[src/rtl/element_addition_cut_bipolar_f_pkg.sv]
// Shared binary32 definitions for the HDC bundling datapath: field widths,
// constants, unpacked-float view and FSM state encoding.
// Honours ELEMENT_ADD_DENORM_EN: subnormals keep their significand instead of
// being flushed to signed zero on unpack.
package hdc_fp_pkg;

  localparam int FP_EXP_W = 8;
  localparam int FP_MAN_W = 23;
  localparam int FP_BIAS  = 127;

  localparam logic [31:0] FP32_POS_ONE = {1'b0, FP_BIAS[7:0], 23'd0};
  localparam logic [31:0] FP32_NEG_ONE = {1'b1, FP_BIAS[7:0], 23'd0};
  localparam logic [31:0] FP32_QNAN    = 32'h7FC0_0000;

  typedef struct packed {
    logic                sign;
    logic [FP_EXP_W-1:0] exp;   // effective exponent (1 for subnormals when kept)
    logic [FP_MAN_W:0]   sig;   // significand including hidden bit
    logic                is_nan;
    logic                is_inf;
  } fp_unp_t;

  typedef logic [2:0] state_t;
  localparam state_t ST_IDLE  = 3'd0;
  localparam state_t ST_ALIGN = 3'd1;
  localparam state_t ST_ADD   = 3'd2;
  localparam state_t ST_NORM  = 3'd3;
  localparam state_t ST_ROUND = 3'd4;
  localparam state_t ST_CUT   = 3'd5;
  localparam state_t ST_DONE  = 3'd6;

  function automatic fp_unp_t fp_unpack(input logic [31:0] x);
    fp_unp_t u;
    u.sign   = x[31];
    u.is_nan = (&x[30:23]) && (|x[22:0]);
    u.is_inf = (&x[30:23]) && !(|x[22:0]);
    if (x[30:23] == 8'd0) begin
`ifdef ELEMENT_ADD_DENORM_EN
      u.exp = 8'd1;
      u.sig = {1'b0, x[22:0]};
`else
      u.exp = 8'd0;
      u.sig = 24'd0;
`endif
    end else begin
      u.exp = x[30:23];
      u.sig = {1'b1, x[22:0]};
    end
    return u;
  endfunction

endpackage

[src/rtl/element_addition_cut_bipolar_f_if.sv]
// Element stream / result bus between the HV streamer, this kernel and the quantiser.
interface element_addition_cut_bipolar_f_if #(parameter int W = 32);
  logic         valid;
  logic         first;
  logic         last;
  logic [W-1:0] data_in;
  logic [W-1:0] data_out;
  logic         ready;
  logic         done;

  modport master (output valid, first, last, data_in, input data_out, ready, done);
  modport slave  (input valid, first, last, data_in, output data_out, ready, done);
endinterface

[src/rtl/element_addition_cut_bipolar_f_fp32_add.sv]
// Four-stage binary32 adder (align, add, normalise, round), round-to-nearest-even.
// start latches the operands; finish is high during the round cycle with result valid.
// Honours ELEMENT_ADD_DENORM_EN: gradual underflow instead of flush-to-zero.
module fp32_add_multicycle
  import hdc_fp_pkg::*;
(
  input  logic        clk,
  input  logic        rst,
  input  logic        start,
  input  logic [31:0] a,
  input  logic [31:0] b,
  output logic        finish,
  output logic [31:0] result
);

  logic [3:0]  stg;
  fp_unp_t     ua, ub;
  fp_unp_t     big, sml;
  logic [7:0]  diff;
  logic [49:0] sh_wide;
  logic [26:0] small_al;
  logic        sp_nan, sp_inf, sp_inf_sign;

  logic        al_sign, al_sub;
  logic [7:0]  al_exp;
  logic [26:0] al_mb, al_ms;
  logic [2:0]  al_sp, ad_sp, nm_sp;   // {nan, inf, inf sign}

  logic [27:0] sum;
  logic [27:0] ad_sum;
  logic        ad_sign;
  logic [7:0]  ad_exp;

  logic [4:0]  lz;
  logic [26:0] nm_m, nm_m_q;
  logic [8:0]  nm_e, nm_e_q;
  logic        nm_zero, nm_zero_q, nm_sign_q;

  logic        round_up;
  logic [24:0] rm;
  logic [8:0]  rexp;

  // stage occupancy shift: bit0 align, bit1 add, bit2 normalise, bit3 round
  always_ff @(posedge clk or posedge rst)
    if (rst) stg <= '0;
    else     stg <= {stg[2:0], start};

  assign finish = stg[3];

  // operand capture at accept
  always_ff @(posedge clk)
    if (start) begin
      ua <= fp_unpack(a);
      ub <= fp_unpack(b);
    end

  assign big      = ({ua.exp, ua.sig} >= {ub.exp, ub.sig}) ? ua : ub;
  assign sml      = ({ua.exp, ua.sig} >= {ub.exp, ub.sig}) ? ub : ua;
  assign diff     = big.exp - sml.exp;
  assign sh_wide  = {sml.sig, 26'd0} >> diff;
  assign small_al = (diff >= 8'd50) ? {26'd0, |sml.sig} : {sh_wide[49:24], |sh_wide[23:0]};
  assign sp_nan      = ua.is_nan | ub.is_nan | (ua.is_inf & ub.is_inf & (ua.sign ^ ub.sign));
  assign sp_inf      = ua.is_inf | ub.is_inf;
  assign sp_inf_sign = ua.is_inf ? ua.sign : ub.sign;

  // align stage registers
  always_ff @(posedge clk) begin
    al_sign <= big.sign;
    al_sub  <= big.sign ^ sml.sign;
    al_exp  <= big.exp;
    al_mb   <= {big.sig, 3'b000};
    al_ms   <= small_al;
    al_sp   <= {sp_nan, sp_inf, sp_inf_sign};
  end

  assign sum = al_sub ? ({1'b0, al_mb} - {1'b0, al_ms}) : ({1'b0, al_mb} + {1'b0, al_ms});

  // add stage registers; exact cancellation yields +0
  always_ff @(posedge clk) begin
    ad_sum  <= sum;
    ad_sign <= (al_sub && sum == 28'd0) ? 1'b0 : al_sign;
    ad_exp  <= al_exp;
    ad_sp   <= al_sp;
  end

  // leading-zero count over the non-carry part of the sum
  always_comb begin
    lz = 5'd27;
    for (int i = 0; i < 27; i++)
      if (ad_sum[i]) lz = 5'(26 - i);
  end

  // normalise: carry shifts right with sticky, otherwise shift left by lz
  always_comb begin
    nm_m    = ad_sum[26:0];
    nm_e    = {1'b0, ad_exp};
    nm_zero = 1'b0;
    if (ad_sum[27]) begin
      nm_m = {ad_sum[27:2], ad_sum[1] | ad_sum[0]};
      nm_e = {1'b0, ad_exp} + 9'd1;
    end else if (ad_sum[26:0] == 27'd0) begin
      nm_zero = 1'b1;
    end else if ({3'b000, lz} >= ad_exp) begin
`ifdef ELEMENT_ADD_DENORM_EN
      nm_m = ad_sum[26:0] << (ad_exp - 8'd1);
      nm_e = 9'd0;
`else
      nm_zero = 1'b1;
`endif
    end else begin
      nm_m = ad_sum[26:0] << lz;
      nm_e = {1'b0, ad_exp} - {4'b0000, lz};
    end
  end

  // normalise stage registers
  always_ff @(posedge clk) begin
    nm_m_q    <= nm_m;
    nm_e_q    <= nm_e;
    nm_zero_q <= nm_zero;
    nm_sign_q <= ad_sign;
    nm_sp     <= ad_sp;
  end

  assign round_up = nm_m_q[2] & (nm_m_q[3] | nm_m_q[1] | nm_m_q[0]);
  assign rm       = {1'b0, nm_m_q[26:3]} + {24'd0, round_up};
  assign rexp     = (nm_e_q == 9'd0) ? {8'd0, rm[23]} : nm_e_q + {8'd0, rm[24]};

  // round and pack, specials first, exponent overflow saturates to infinity
  always_comb begin
    if (nm_sp[2])                result = FP32_QNAN;
    else if (nm_sp[1])           result = {nm_sp[0], 8'hFF, 23'd0};
    else if (nm_zero_q)          result = {nm_sign_q, 31'd0};
    else if (rexp >= 9'd255)     result = {nm_sign_q, 8'hFF, 23'd0};
    else                         result = {nm_sign_q, rexp[7:0], rm[24] ? rm[23:1] : rm[22:0]};
  end

endmodule

[src/rtl/element_addition_cut_bipolar_f.sv]
// Bundling kernel: accumulates a first/last framed stream of binary32 elements,
// clips the final sum to [CUT_NEG, CUT_POS] and presents it with a done pulse.
// ELEMENT_ADD_DENORM_EN (in the adder/package) enables gradual underflow.
module element_addition_cut_bipolar_f
  import hdc_fp_pkg::*;
#(
  parameter int          HV_DATA_WIDTH = 32,
  parameter logic [31:0] CUT_POS       = FP32_POS_ONE,
  parameter logic [31:0] CUT_NEG       = FP32_NEG_ONE
) (
  input logic                            clk,
  input logic                            reset,
  element_addition_cut_bipolar_f_if.slave bus
);

  state_t                   state;
  logic                     last_q;
  logic [HV_DATA_WIDTH-1:0] acc;
  logic [HV_DATA_WIDTH-1:0] out_q;
  logic [HV_DATA_WIDTH-1:0] cut_val;
  logic [31:0]              add_res;
  logic                     add_fin;
  logic                     accept;

  assign accept = (state == ST_IDLE) && bus.valid;

  fp32_add_multicycle u_add (
    .clk    (clk),
    .rst    (reset),
    .start  (accept),
    .a      (bus.first ? 32'h0000_0000 : acc),
    .b      (bus.data_in),
    .finish (add_fin),
    .result (add_res)
  );

  // sign-magnitude clip; NaN is passed through untouched
  always_comb begin
    cut_val = acc;
    if ((&acc[30:23]) && (|acc[22:0]))             cut_val = acc;
    else if (!acc[31] && acc[30:0] > CUT_POS[30:0]) cut_val = CUT_POS;
    else if (acc[31] && acc[30:0] > CUT_NEG[30:0])  cut_val = CUT_NEG;
  end

  // sequencing FSM, accumulator and held output
  always_ff @(posedge clk or posedge reset) begin
    if (reset) begin
      state  <= ST_IDLE;
      last_q <= 1'b0;
      acc    <= '0;
      out_q  <= '0;
    end else begin
      case (state)
        ST_IDLE:  if (bus.valid) begin
                    last_q <= bus.last;
                    state  <= ST_ALIGN;
                  end
        ST_ALIGN: state <= ST_ADD;
        ST_ADD:   state <= ST_NORM;
        ST_NORM:  state <= ST_ROUND;
        ST_ROUND: if (add_fin) begin
                    acc   <= add_res;
                    state <= last_q ? ST_CUT : ST_IDLE;
                  end
        ST_CUT:   begin
                    out_q <= cut_val;
                    state <= ST_DONE;
                  end
        ST_DONE:  state <= ST_IDLE;
        default:  state <= ST_IDLE;
      endcase
    end
  end

  assign bus.ready    = (state == ST_IDLE);
  assign bus.done     = (state == ST_DONE);
  assign bus.data_out = out_q;

endmodule

[src/flat_wrapper.sv]
// flat-port wrapper written by rule: the top's interface ports become plain ports
module element_addition_cut_bipolar_f_flat import hdc_fp_pkg::*;
#(
  parameter int          HV_DATA_WIDTH = 32,
  parameter logic [31:0] CUT_POS       = FP32_POS_ONE,
  parameter logic [31:0] CUT_NEG       = FP32_NEG_ONE
)
  (clk, reset, bus_valid, bus_first, bus_last, bus_data_in, bus_data_out, bus_ready, bus_done);
  element_addition_cut_bipolar_f_if #(.W(32)) bus_i ();
  input logic clk;
  input logic reset;
  input wire logic [$bits(bus_i.valid)-1:0] bus_valid;
  input wire logic [$bits(bus_i.first)-1:0] bus_first;
  input wire logic [$bits(bus_i.last)-1:0] bus_last;
  input wire logic [$bits(bus_i.data_in)-1:0] bus_data_in;
  output wire logic [$bits(bus_i.data_out)-1:0] bus_data_out;
  output wire logic [$bits(bus_i.ready)-1:0] bus_ready;
  output wire logic [$bits(bus_i.done)-1:0] bus_done;
  assign bus_i.valid = bus_valid;
  assign bus_i.first = bus_first;
  assign bus_i.last = bus_last;
  assign bus_i.data_in = bus_data_in;
  assign bus_data_out = bus_i.data_out;
  assign bus_ready = bus_i.ready;
  assign bus_done = bus_i.done;
  element_addition_cut_bipolar_f #(.HV_DATA_WIDTH(HV_DATA_WIDTH), .CUT_POS(CUT_POS), .CUT_NEG(CUT_NEG)) u_core (.clk(clk), .reset(reset), .bus(bus_i));
endmodule
[config.mk]
export PLATFORM = ihp-sg13g2
export DESIGN_NAME = element_addition_cut_bipolar_f_flat
export DESIGN_NICKNAME = d
export VERILOG_FILES = /design/src/rtl/element_addition_cut_bipolar_f_pkg.sv /design/src/rtl/element_addition_cut_bipolar_f_if.sv /design/src/rtl/element_addition_cut_bipolar_f_fp32_add.sv /design/src/rtl/element_addition_cut_bipolar_f.sv /design/src/flat_wrapper.sv
export SDC_FILE = /design/constraint.sdc
export NUM_CORES = 1
export LEC_CHECK = 0
export BUFFER_PORTS_ARGS = -buffer_cell sg13g2_buf_2
export CAP_MARGIN = 20
export CORE_ASPECT_RATIO = 0.7
export CORE_MARGIN = 17
export CORE_UTILIZATION = 60
export CTS_CLUSTER_DIAMETER = 40
export DETAILED_ROUTE_END_ITERATION = 10
export HOLD_SLACK_MARGIN = 0.05
export PLACE_DENSITY = 0.79
export SETUP_SLACK_MARGIN = 0.02
export SLEW_MARGIN = 20
export SYNTH_ARGS = -nofsm -noshare
export SYNTH_HDL_FRONTEND = slang
export SYNTH_SLANG_ARGS = --single-unit
export TNS_END_PERCENT = 1
[constraint.sdc]
create_clock -name clk -period 4.65 [get_ports clk]
set_input_delay 0 -clock clk [delete_from_list [all_inputs] [get_ports clk]]
set_output_delay 0 -clock clk [all_outputs]
set_load 0.03 [all_outputs]
==> metrics, run 1 <==
Commonest cells post-synth dfrbpq_1 (287), buf_1 (264), o21ai_1 (224), nand2_1 (212), nor2_1 (189); routed via count 18100; TritonCTS clock tree built; max-fanout violation count 0; worst hold slack approximately 0.19 ns; Yosys reg bits around 290; Cells on Worst Hold Path 0; total track usage 13.4%; cell with the most instances after synthesis dfrbpq_1; I/O pin count 71; Setup violations, final 0; gr ovfl total 0; postcts setup bufs 0; initial antenna violation count 0; core footprint 0.0581 mm2; hold crit path type flip-flop to flip-flop; global placement routability congestion 0.607; worst reg2reg startpoint u_core.u_add.ua[4]; vias per cell 6.78; DRC viols 0; Critical Path Sink Type flip-flop; Final nets 2679; setup TNS 0 ns; DR pass1 iterations 5; peak fanout along the critical path 8; Cell variety after synth 40; initial core utilization about three fifths; count of final max-slew check failures 0; RSZ-0062 raised after global routing false; die area 0.0770 mm2; most used flip-flop cell after synthesis dfrbpq_1; dpl hpwl about 63000 um; Ys Warns 1; min Tclk post-route 4.02 ns; WL per Instance 30.2 um; outcome complete, no violations; IO buf count 70; Synth Cell Area 0.0354 mm2; Core Util, Final 68.7%; row count 53; 1st-iter DRT viols 1538; Min-Delay Endpoint u_core.u_add.stg[2]; post-route ant nets 0; layout cell share with drive strength beyond 1 between 5 and 6%; Yosys top cell area share around two fifths; Seq/Total Area, Yosys 39.7%; Final Hold Viols 0; die width 324 um; Clock Skew 0.00926 ns; Clock Root Buffer buf_16; Synth area leader dfrbpq_1; CTS H-tree depth 3; CP Class flip-flop to flip-flop; hold wc startpoint u_core.u_add.stg[1]; Clock transition at path regs 0.02 ns; Critical Path RT 4.81 ns; # Taps 0; number of maximum-capacitance violations 0; top post-synthesis cells by area dfrbpq_1 (40%), mux2_1 (8.9%), o21ai_1 (5.7%); post-CTS sizing 0; Slew @ Worst Pin around 0.50 ns; worst path arrival time 4.18 ns; Mapped Cells 2417; first-pass GRT wire length 123000 um; Layout area overhead 12.7%; Die Y-Extent 237 um; hold_buf cts 36; syn avg cell area 14.7 um2; Fmax around 0.25 GHz; DR WL Metal4 5310 um; worst r2r dst u_core.u_add.al_ms[0]; crit path launch type flip-flop; fin crit share 86.4%; Max clock buf depth 3; CTS Buf Count 56; wire length on Metal2 36100 um; final wirelength just over 80000 um; slew margin rel. 80.0%; reg2reg setup slack ~0.63 ns; worst-skew pair later-pin latency 0.28 ns; # clock sinks 287; number of global-route vias before repair 17500; R2R cell count 22; Metal3 routed WL approximately 38000 um; pin count of the biggest net entering global routing 9
[registers in the layout, indices dropped and copies added, names as in the netlist, 3 cells and up]
signal	cells
u_core.acc	32
u_core.bus.data_out	32
u_core.u_add.nm_sp	3
u_core.u_add.ub	35
u_core.u_add.ua	35
u_core.u_add.nm_e_q	9
u_core.u_add.al_exp	8
u_core.u_add.ad_sp	3
u_core.u_add.stg	4
u_core.u_add.ad_sum	28
u_core.u_add.al_ms	27
u_core.u_add.nm_m_q	27
u_core.u_add.ad_exp	8
u_core.u_add.al_sp	3
u_core.state	3
u_core.u_add.al_mb	24
[area by class of cell]
type                       count  area [um2]
timing repair buffer         256        2310
multi-input combinational   1663       18000
fill                        2677       18200
antenna                        1        5.44
sequential                   287       14100
tie                          215        1560
clock inverter                13         105
inverter                     163         887
clock buffer                  69        3040
[critical path, cell delays in order (launching register included)]
cell and delay [ns]:
dfrbpq_1 0.27, xor2_1 0.15, a221oi_1 0.06, a221oi_1 0.17
o21ai_1 0.10, a221oi_1 0.23, o21ai_1 0.11, a21o_1 0.15
a221oi_1 0.25, buf_1 0.24, buf_1 0.18, buf_1 0.17
buf_1 0.19, buf_1 0.22, mux4_1 0.29, mux2_1 0.16
or3_1 0.15, or4_1 0.20, o21ai_1 0.11, nand4_1 0.16
a22oi_1 0.13, o21ai_1 0.09, a21o_1 0.12
[stage by stage]
step | area, um2 | worst slack [ns] | std cells
6_report | 39900 | 0.633 | 2667
4_1_cts | 39900 | 0.742 | 2666
2_1_floorplan | 37000 | 1.08 | 2631
5_1_grt | 39900 | 0.442 | 2666
3_3_place_gp | 36200 | 0.894 | 2548
3_5_place_dp | 36200 | 0.750 | 2548
[cell families (layout without fill, tap and decap cells)]
family,after synthesis,in the layout,synth area share (%)
AO/OA/AOI/OAI,533,533,15.3
other,1,216,0.0205
buffers and inverters,466,501,9.65
multiplexers,189,189,10.6
XOR/XNOR,106,106,4.34
flip-flops,287,287,39.7
AND/OR/NAND/NOR,835,835,20.5
[metal layers]
metal	up-vias	track usage, %	part of all wire [%]
Metal1	8745	-	-
Metal2	8330	31.1	45
Metal3	952	22.8	48
Metal4	60	0.639	6.6
Metal5	-	0.149	0.89
[placed cells by master (no fill, tap or decap), types with 4 or more instances in the layout]
cell type / count
a221oi_1: 43
o21ai_1: 224
buf_2: 70
nand4_1: 31
nand3b_1: 15
and2_1: 43
xnor2_1: 63
xor2_1: 43
or2_1: 22
dlygate4sd3_1: 36
buf_16: 65
inv_4: 5
inv_1: 167
tiehi: 215
and3_1: 10
or4_1: 8
and4_1: 10
dfrbpq_1: 287
mux2_1: 173
nor2_1: 189
nand2_1: 212
a21o_1: 37
inv_2: 4
nand2b_1: 50
mux4_1: 16
nand3_1: 57
nor4_1: 43
nor2b_1: 34
a21oi_1: 116
buf_1: 150
buf_8: 4
or3_1: 11
a22oi_1: 112
nor3_1: 90
[worst max path at each step]
| stage | start | to | cells past startpoint |
|---|---|---|---|
| detailed placement | u_core.u_add.ub[2] | u_core.u_add.al_ms[0] | 22 |
| finish | u_core.u_add.ua[4] | u_core.u_add.al_ms[0] | 22 |
| floorplan | u_core.u_add.nm_m_q[2] | u_core.acc[15] | 29 |
| global placement | u_core.u_add.ub[2] | u_core.u_add.al_ms[0] | 22 |
| global route | u_core.u_add.ub[2] | u_core.u_add.al_ms[0] | 22 |
| CTS | u_core.u_add.ub[4] | u_core.u_add.al_ms[0] | 22 |
Power of run 1 is left out: the tool's default activity adds up to more than one toggle a clock period on the data nets, which glitch-free logic cannot reach.
==> run 2, diff against run 1 <==
--- a/config.mk
+++ b/config.mk
@@ -10,6 +10,7 @@
 export CORE_ASPECT_RATIO = 0.7
 export CORE_MARGIN = 17
 export CORE_UTILIZATION = 60
+export CTS_BUF_LIST = sg13g2_buf_8
 export CTS_CLUSTER_DIAMETER = 40
 export DETAILED_ROUTE_END_ITERATION = 10
 export HOLD_SLACK_MARGIN = 0.05
==> run 2 against run 1 <==
  * Register-to-register slack about the same
  * Non-clock buffer count is the same
  * Routed wire length down 2.2%
  * Design area down 3.7%
  * Sequential share of layout area rose by 1.4 points
  * Critical path type unchanged
  * Critical endpoint unchanged
  * Highest routed layer unchanged
==> metrics, run 2 (synthesis gave the netlist of run 1 again) <==
Critical Path Sink Type flip-flop; hold_buf cts 36 (unchanged); commonest non-fill, non-tap cell in the layout dfrbpq_1; Clock Skew 0.0161 ns (+0.00686 ns); most frequent cells in the layout dfrbpq_1 (287), o21ai_1 (224), tiehi (215), nand2_1 (212), nor2_1 (189); peak fanout along the critical path 8 (unchanged); worst-skew pair later-pin latency 0.30 ns (+0.02 ns); Critical Path RT 4.84 ns (+0.03 ns); post-CTS sizing 0 (unchanged); # Taps 0 (unchanged); number of maximum-capacitance violations 0 (unchanged); post-route ant nets 0 (unchanged); initial antenna violation count 0 (unchanged); die area 0.0770 mm2 (unchanged); global placement routability congestion 0.607 (unchanged); Fmax 0.249 GHz (-0.13%); core footprint 0.0581 mm2 (unchanged); WL per Instance 29.6 um (-2.1%); setup TNS 0 ns (unchanged); n_diodes 0 (-1); count of final max-slew check failures 0 (unchanged); vias per cell 6.69 (-1.3%); Setup violations, final 0 (unchanged); worst r2r dst u_core.u_add.al_ms[0]; 1st-iter DRT viols 1428 (-7.2%); DR pass1 iterations 5 (unchanged); routed via count 17800 (-1.3%); hold crit path type flip-flop to flip-flop; Layout area overhead 8.47%; dpl hpwl 63000 um (unchanged); TritonCTS clock tree built; slew margin rel. 79.8% (-0.23 points); die width 324 um (unchanged); postcts setup bufs 0 (unchanged); Final nets 2679 (unchanged); IO buf count 70 (unchanged); total track usage 13.1% (-0.29 points); Final Hold Viols 0 (unchanged); outcome complete, no violations; crit path launch type flip-flop; Max clock buf depth 3 (unchanged); gr ovfl total 0 (unchanged); fin crit share 86.5% (+0.11 points); reg2reg setup slack 0.63 ns (about the same); CP startpoint u_core.u_add.ub[2]; Clock transition at path regs 0.03 ns (about the same); final wirelength 78900 um (-2.2%); pin count of the biggest net entering global routing 9 (unchanged); end point of the critical path u_core.u_add.al_ms[0]; worst path arrival time 4.21 ns (+0.03 ns); CP Class flip-flop to flip-flop; row count 53 (unchanged); # clock sinks 287 (unchanged); worst reg2reg startpoint u_core.u_add.ub[2]; max-fanout violation count 0 (unchanged); Slew @ Worst Pin 0.507 ns (+0.00568 ns); initial core utilization 61.0% (unchanged); CTS H-tree depth 3 (unchanged); layout cell share with drive strength beyond 1 5.96% (unchanged); CTS Buf Count 56 (unchanged); first-pass GRT wire length 120000 um (-2.0%); R2R cell count 22 (unchanged); largest registers u_core.u_add.ua (35), u_core.u_add.ub (35); min Tclk post-route 4.02 ns (+0.00512 ns); Clock Root Buffer buf_8; I/O pin count 71 (unchanged); DRC viols 0 (unchanged); Die Y-Extent 237 um (unchanged); number of global-route vias before repair 17400 (-0.87%); RSZ-0062 raised after global routing false
==> run 2: changes by cell type in the layout (fill, tap and decap cells not counted) <==
| cell | before | now |
|---|---|---|
| buf_8 | 4 | 61 |
| inv_8 | 0 | 5 |
| inv_4 | 5 | 8 |
| buf_16 | 65 | 0 |
| antennanp | 1 | 0 |
==> run 2: how the worst min path moves through the flow <==
stage	from	endpoint	cells after the start
floorplan	bus_data_in[23]	u_core.u_add.ub[26]	2
global route	u_core.u_add.ad_sp[2]	u_core.u_add.nm_sp[2]	0
finish	u_core.u_add.stg[1]	u_core.u_add.stg[2]	0
CTS	u_core.u_add.stg[1]	u_core.u_add.stg[2]	0
detailed placement	u_core.u_add.stg[1]	u_core.u_add.stg[2]	0
global placement	bus_data_in[24]	u_core.u_add.ub[27]	3
==> run 2: routing by layer <==
metal	track usage, %	wire length [um]
Metal4	0.667	4800
Metal3	22.7	38300
Metal2	29.9	35200
Metal5	0.149	559
==> run 2: area by class of cell <==
cell class              count  area [um2]
clock buffers              61        1440
fillers                  2832       19600
tie cells                 215        1560
multi-input cells        1663       18000
clock inverters            21         229
repair buffers            256        2310
flip-flops and latches    287       14100
inverters                 163         887
==> run 2: critical path: stages, from the launching register on <==
cell	delay, ns
dfrbpq_1	0.25
nor2b_1	0.14
o21ai_1	0.08
a221oi_1	0.17
o21ai_1	0.10
a221oi_1	0.24
o21ai_1	0.12
a21o_1	0.15
a221oi_1	0.25
buf_1	0.24
buf_1	0.18
buf_1	0.17
buf_1	0.19
buf_1	0.22
mux4_1	0.29
mux2_1	0.16
or3_1	0.15
or4_1	0.20
o21ai_1	0.11
nand4_1	0.16
a22oi_1	0.13
o21ai_1	0.09
a21o_1	0.12
==> run 2: through the flow <==
stage	hold WS, ns	instances	worst slack [ns]	utilization, %	cell area, um2
2_1_floorplan	0.0956	2631	1.08	-	37000
3_3_place_gp	0.184	2548	0.894	62.3	36200
3_5_place_dp	0.184	2548	0.750	62.3	36200
4_1_cts	0.193	2666	0.729	66.2	38400
5_1_grt	0.196	2666	0.436	66.2	38400
6_report	0.192	2666	0.628	66.2	38400
Power of run 2 is left out for the same reason.
==> run 3, diff against run 2 <==
--- a/config.mk
+++ b/config.mk
@@ -15,6 +15,7 @@
 export DETAILED_ROUTE_END_ITERATION = 10
 export HOLD_SLACK_MARGIN = 0.05
 export PLACE_DENSITY = 0.79
+export REMOVE_ABC_BUFFERS = 1
 export SETUP_SLACK_MARGIN = 0.02
 export SLEW_MARGIN = 20
 export SYNTH_ARGS = -nofsm -noshare
==> run 3 against run 2 <==
  * Die area did not move
  * Cell count grew 0.60%
  * Highest routed layer unchanged
  * Utilization is 0.38 points higher
  * Setup slack worse by 0.17 ns
  * Non-clock buffer count shrank 1
  * Clock-buffer cell count increased by 5
  * Fmax shrank 4.2%
  * Routed wire length down 0.38%
  * Via count up 1.1%
  * Sequential share of layout area is 0.21 points lower
==> metrics, run 3 (synthesis gave the netlist of run 1 again) <==
Fmax 0.238 GHz (-4.2%); I/O pin count 71 (unchanged); max-fanout violation count 0 (unchanged); largest stage delay on the critical path 0.48 ns (+0.19 ns); outcome complete, no violations; Critical Path RT 4.84 ns (about the same); IO buf count 70 (unchanged); post-route ant nets 0 (unchanged); die width 324 um (unchanged); Slew @ Worst Pin 0.547 ns (+0.0406 ns); CP startpoint u_core.u_add.ub[4]; worst-skew pair later-pin latency 0.31 ns (about the same); CTS Buf Count 59 (+5.4%); most frequent cells in the layout dfrbpq_1 (287), o21ai_1 (224), tiehi (215), nand2_1 (212), nor2_1 (189); placed insts 2547 (-0.039%); min Tclk post-route 4.20 ns (+0.174 ns); row count 53 (unchanged); filler cell count 2797 (-1.2%); CP dominant cell by count a221oi_1; Die Y-Extent 237 um (unchanged); post-CTS sizing 0 (unchanged); Setup violations, final 0 (unchanged); 1st-iter DRT viols 1542 (+8.0%); setup TNS 0 ns (unchanged); final worst slack 0.454 ns (-0.174 ns); pin count of the biggest net entering global routing 9 (unchanged); total track usage 13.1% (-0.017 points); worst reg2reg startpoint u_core.u_add.ub[4]; WL per Instance 29.3 um (-0.98%); # clock sinks 287 (unchanged); routed via count 18000 (+1.1%); n_diodes 0 (unchanged); die area 0.0770 mm2 (unchanged); Crit path max-delay family compound AO/OA/AOI/OAI gates; initial antenna violation count 0 (unchanged); peak fanout along the critical path 8 (unchanged); initial core utilization 61.0% (unchanged); Clock transition at path regs 0.03 ns (about the same); dpl hpwl 62600 um (-0.57%); DR pass1 iterations 5 (unchanged); RSZ-0062 raised after global routing false; layout cell share with drive strength beyond 1 6.41% (+0.45 points); CP Class flip-flop to flip-flop; Clock Root Buffer buf_8; Max clock buf depth 3 (unchanged); gr ovfl total 0 (unchanged); crit path max-delay cell type a221oi_1; global placement routability congestion 0.572 (-5.8%); # Taps 0 (unchanged); commonest non-fill, non-tap cell in the layout dfrbpq_1; DRC viols 0 (unchanged); TritonCTS clock tree built; Final nets 2681 (+0.075%); hold wc startpoint u_core.u_add.al_sp[0]; first-pass GRT wire length 120000 um (-0.11%); crit path launch type flip-flop; fin crit share 90.2% (+3.7 points); count of final max-slew check failures 0 (unchanged); CP cell instances xor2_1, a221oi_1, a221oi_1, o21ai_1, a221oi_1, o21ai_1, a21o_1, a221oi_1, mux2_1, xnor2_1, buf_1, buf_1, mux2_1, a221oi_1, and2_1, nor4_1, nand4_1, nor4_1, o21ai_1, a21o_1; vias per cell 6.73 (+0.52%); final wirelength 78600 um (-0.38%); number of maximum-capacitance violations 0 (unchanged); Final Hold Viols 0 (unchanged); largest registers u_core.u_add.ua (35), u_core.u_add.ub (35); Critical Path Sink Type flip-flop; hold crit path type flip-flop to flip-flop; worst path arrival time 4.39 ns (+0.18 ns); CTS H-tree depth 3 (unchanged); dpl ws 0.605 ns (-0.145 ns); Worst Path Buf+Inv 2 (-3); Layout area overhead 9.09%; Clock Skew 0.00892 ns (-0.00720 ns); slew margin rel. 78.2% (-1.6 points); final instance count without filler cells 2682 (+0.60%); number of global-route vias before repair 17400 (+0.27%); core footprint 0.0581 mm2 (unchanged)
run 3: changes by cell type in the layout (fill, tap and decap cells not counted):
| cell | change |
|---|---|
| buf_8 | +5 |
| inv_2 | +4 |
| inv_8 | +2 |
| inv_4 | +2 |
| inv_1 | +4 |
| buf_1 | -1 |
run 3: metal layers:
metal	wire, um	track usage [%]	vias up	share of wire [%]
Metal1	-	-	8767	-
Metal2	35600	30.2	8365	45
Metal3	37600	22.6	863	48
Metal4	4730	0.445	51	6.0
Metal5	666	0.158	-	0.85
run 3: path summary, 6_finish.rpt:
check / slack, ns / to / depth (start not counted)
worst max-delay path: 0.45 / u_core.u_add.al_ms[0] / 20
worst max register to register: 0.45 / u_core.u_add.al_ms[0] / 20
min in group asynchronous: 0.37 / u_core.bus.data_out[5] / 3
worst min-delay path: 0.19 / u_core.u_add.ad_sp[0] / 0
worst min register to register: 0.19 / u_core.u_add.ad_sp[0] / 0
max in group asynchronous: 3.46 / u_core.u_add.stg[0] / 6
run 3: metrics by stage:
stage          util, %  hold slack (ns)  area, um2
6_report          66.6            0.189      38700
3_3_place_gp      62.3            0.184      36200
5_1_grt           66.6            0.188      38700
3_5_place_dp      62.3            0.184      36200
2_1_floorplan        -           0.0956      34500
4_1_cts           66.6            0.190      38700
run 3: what timing repair did:
item | in CTS | in global routing
setup buffers | 0 | 0
hold buffers | 36 | 0
endpoints found under the hold margin | 47 | 0
run 3: area by class of cell:
type	count	area, um2	share of cell area [%]
sequential	287	14100	36.4
clock inverter	33	337	0.873
clock buffer	66	1560	4.03
inverter	163	887	2.29
timing repair buffer	255	2300	5.96
multi-input combinational	1663	18000	46.4
tie	215	1560	4.04
Power of run 3 is left out for the same reason.
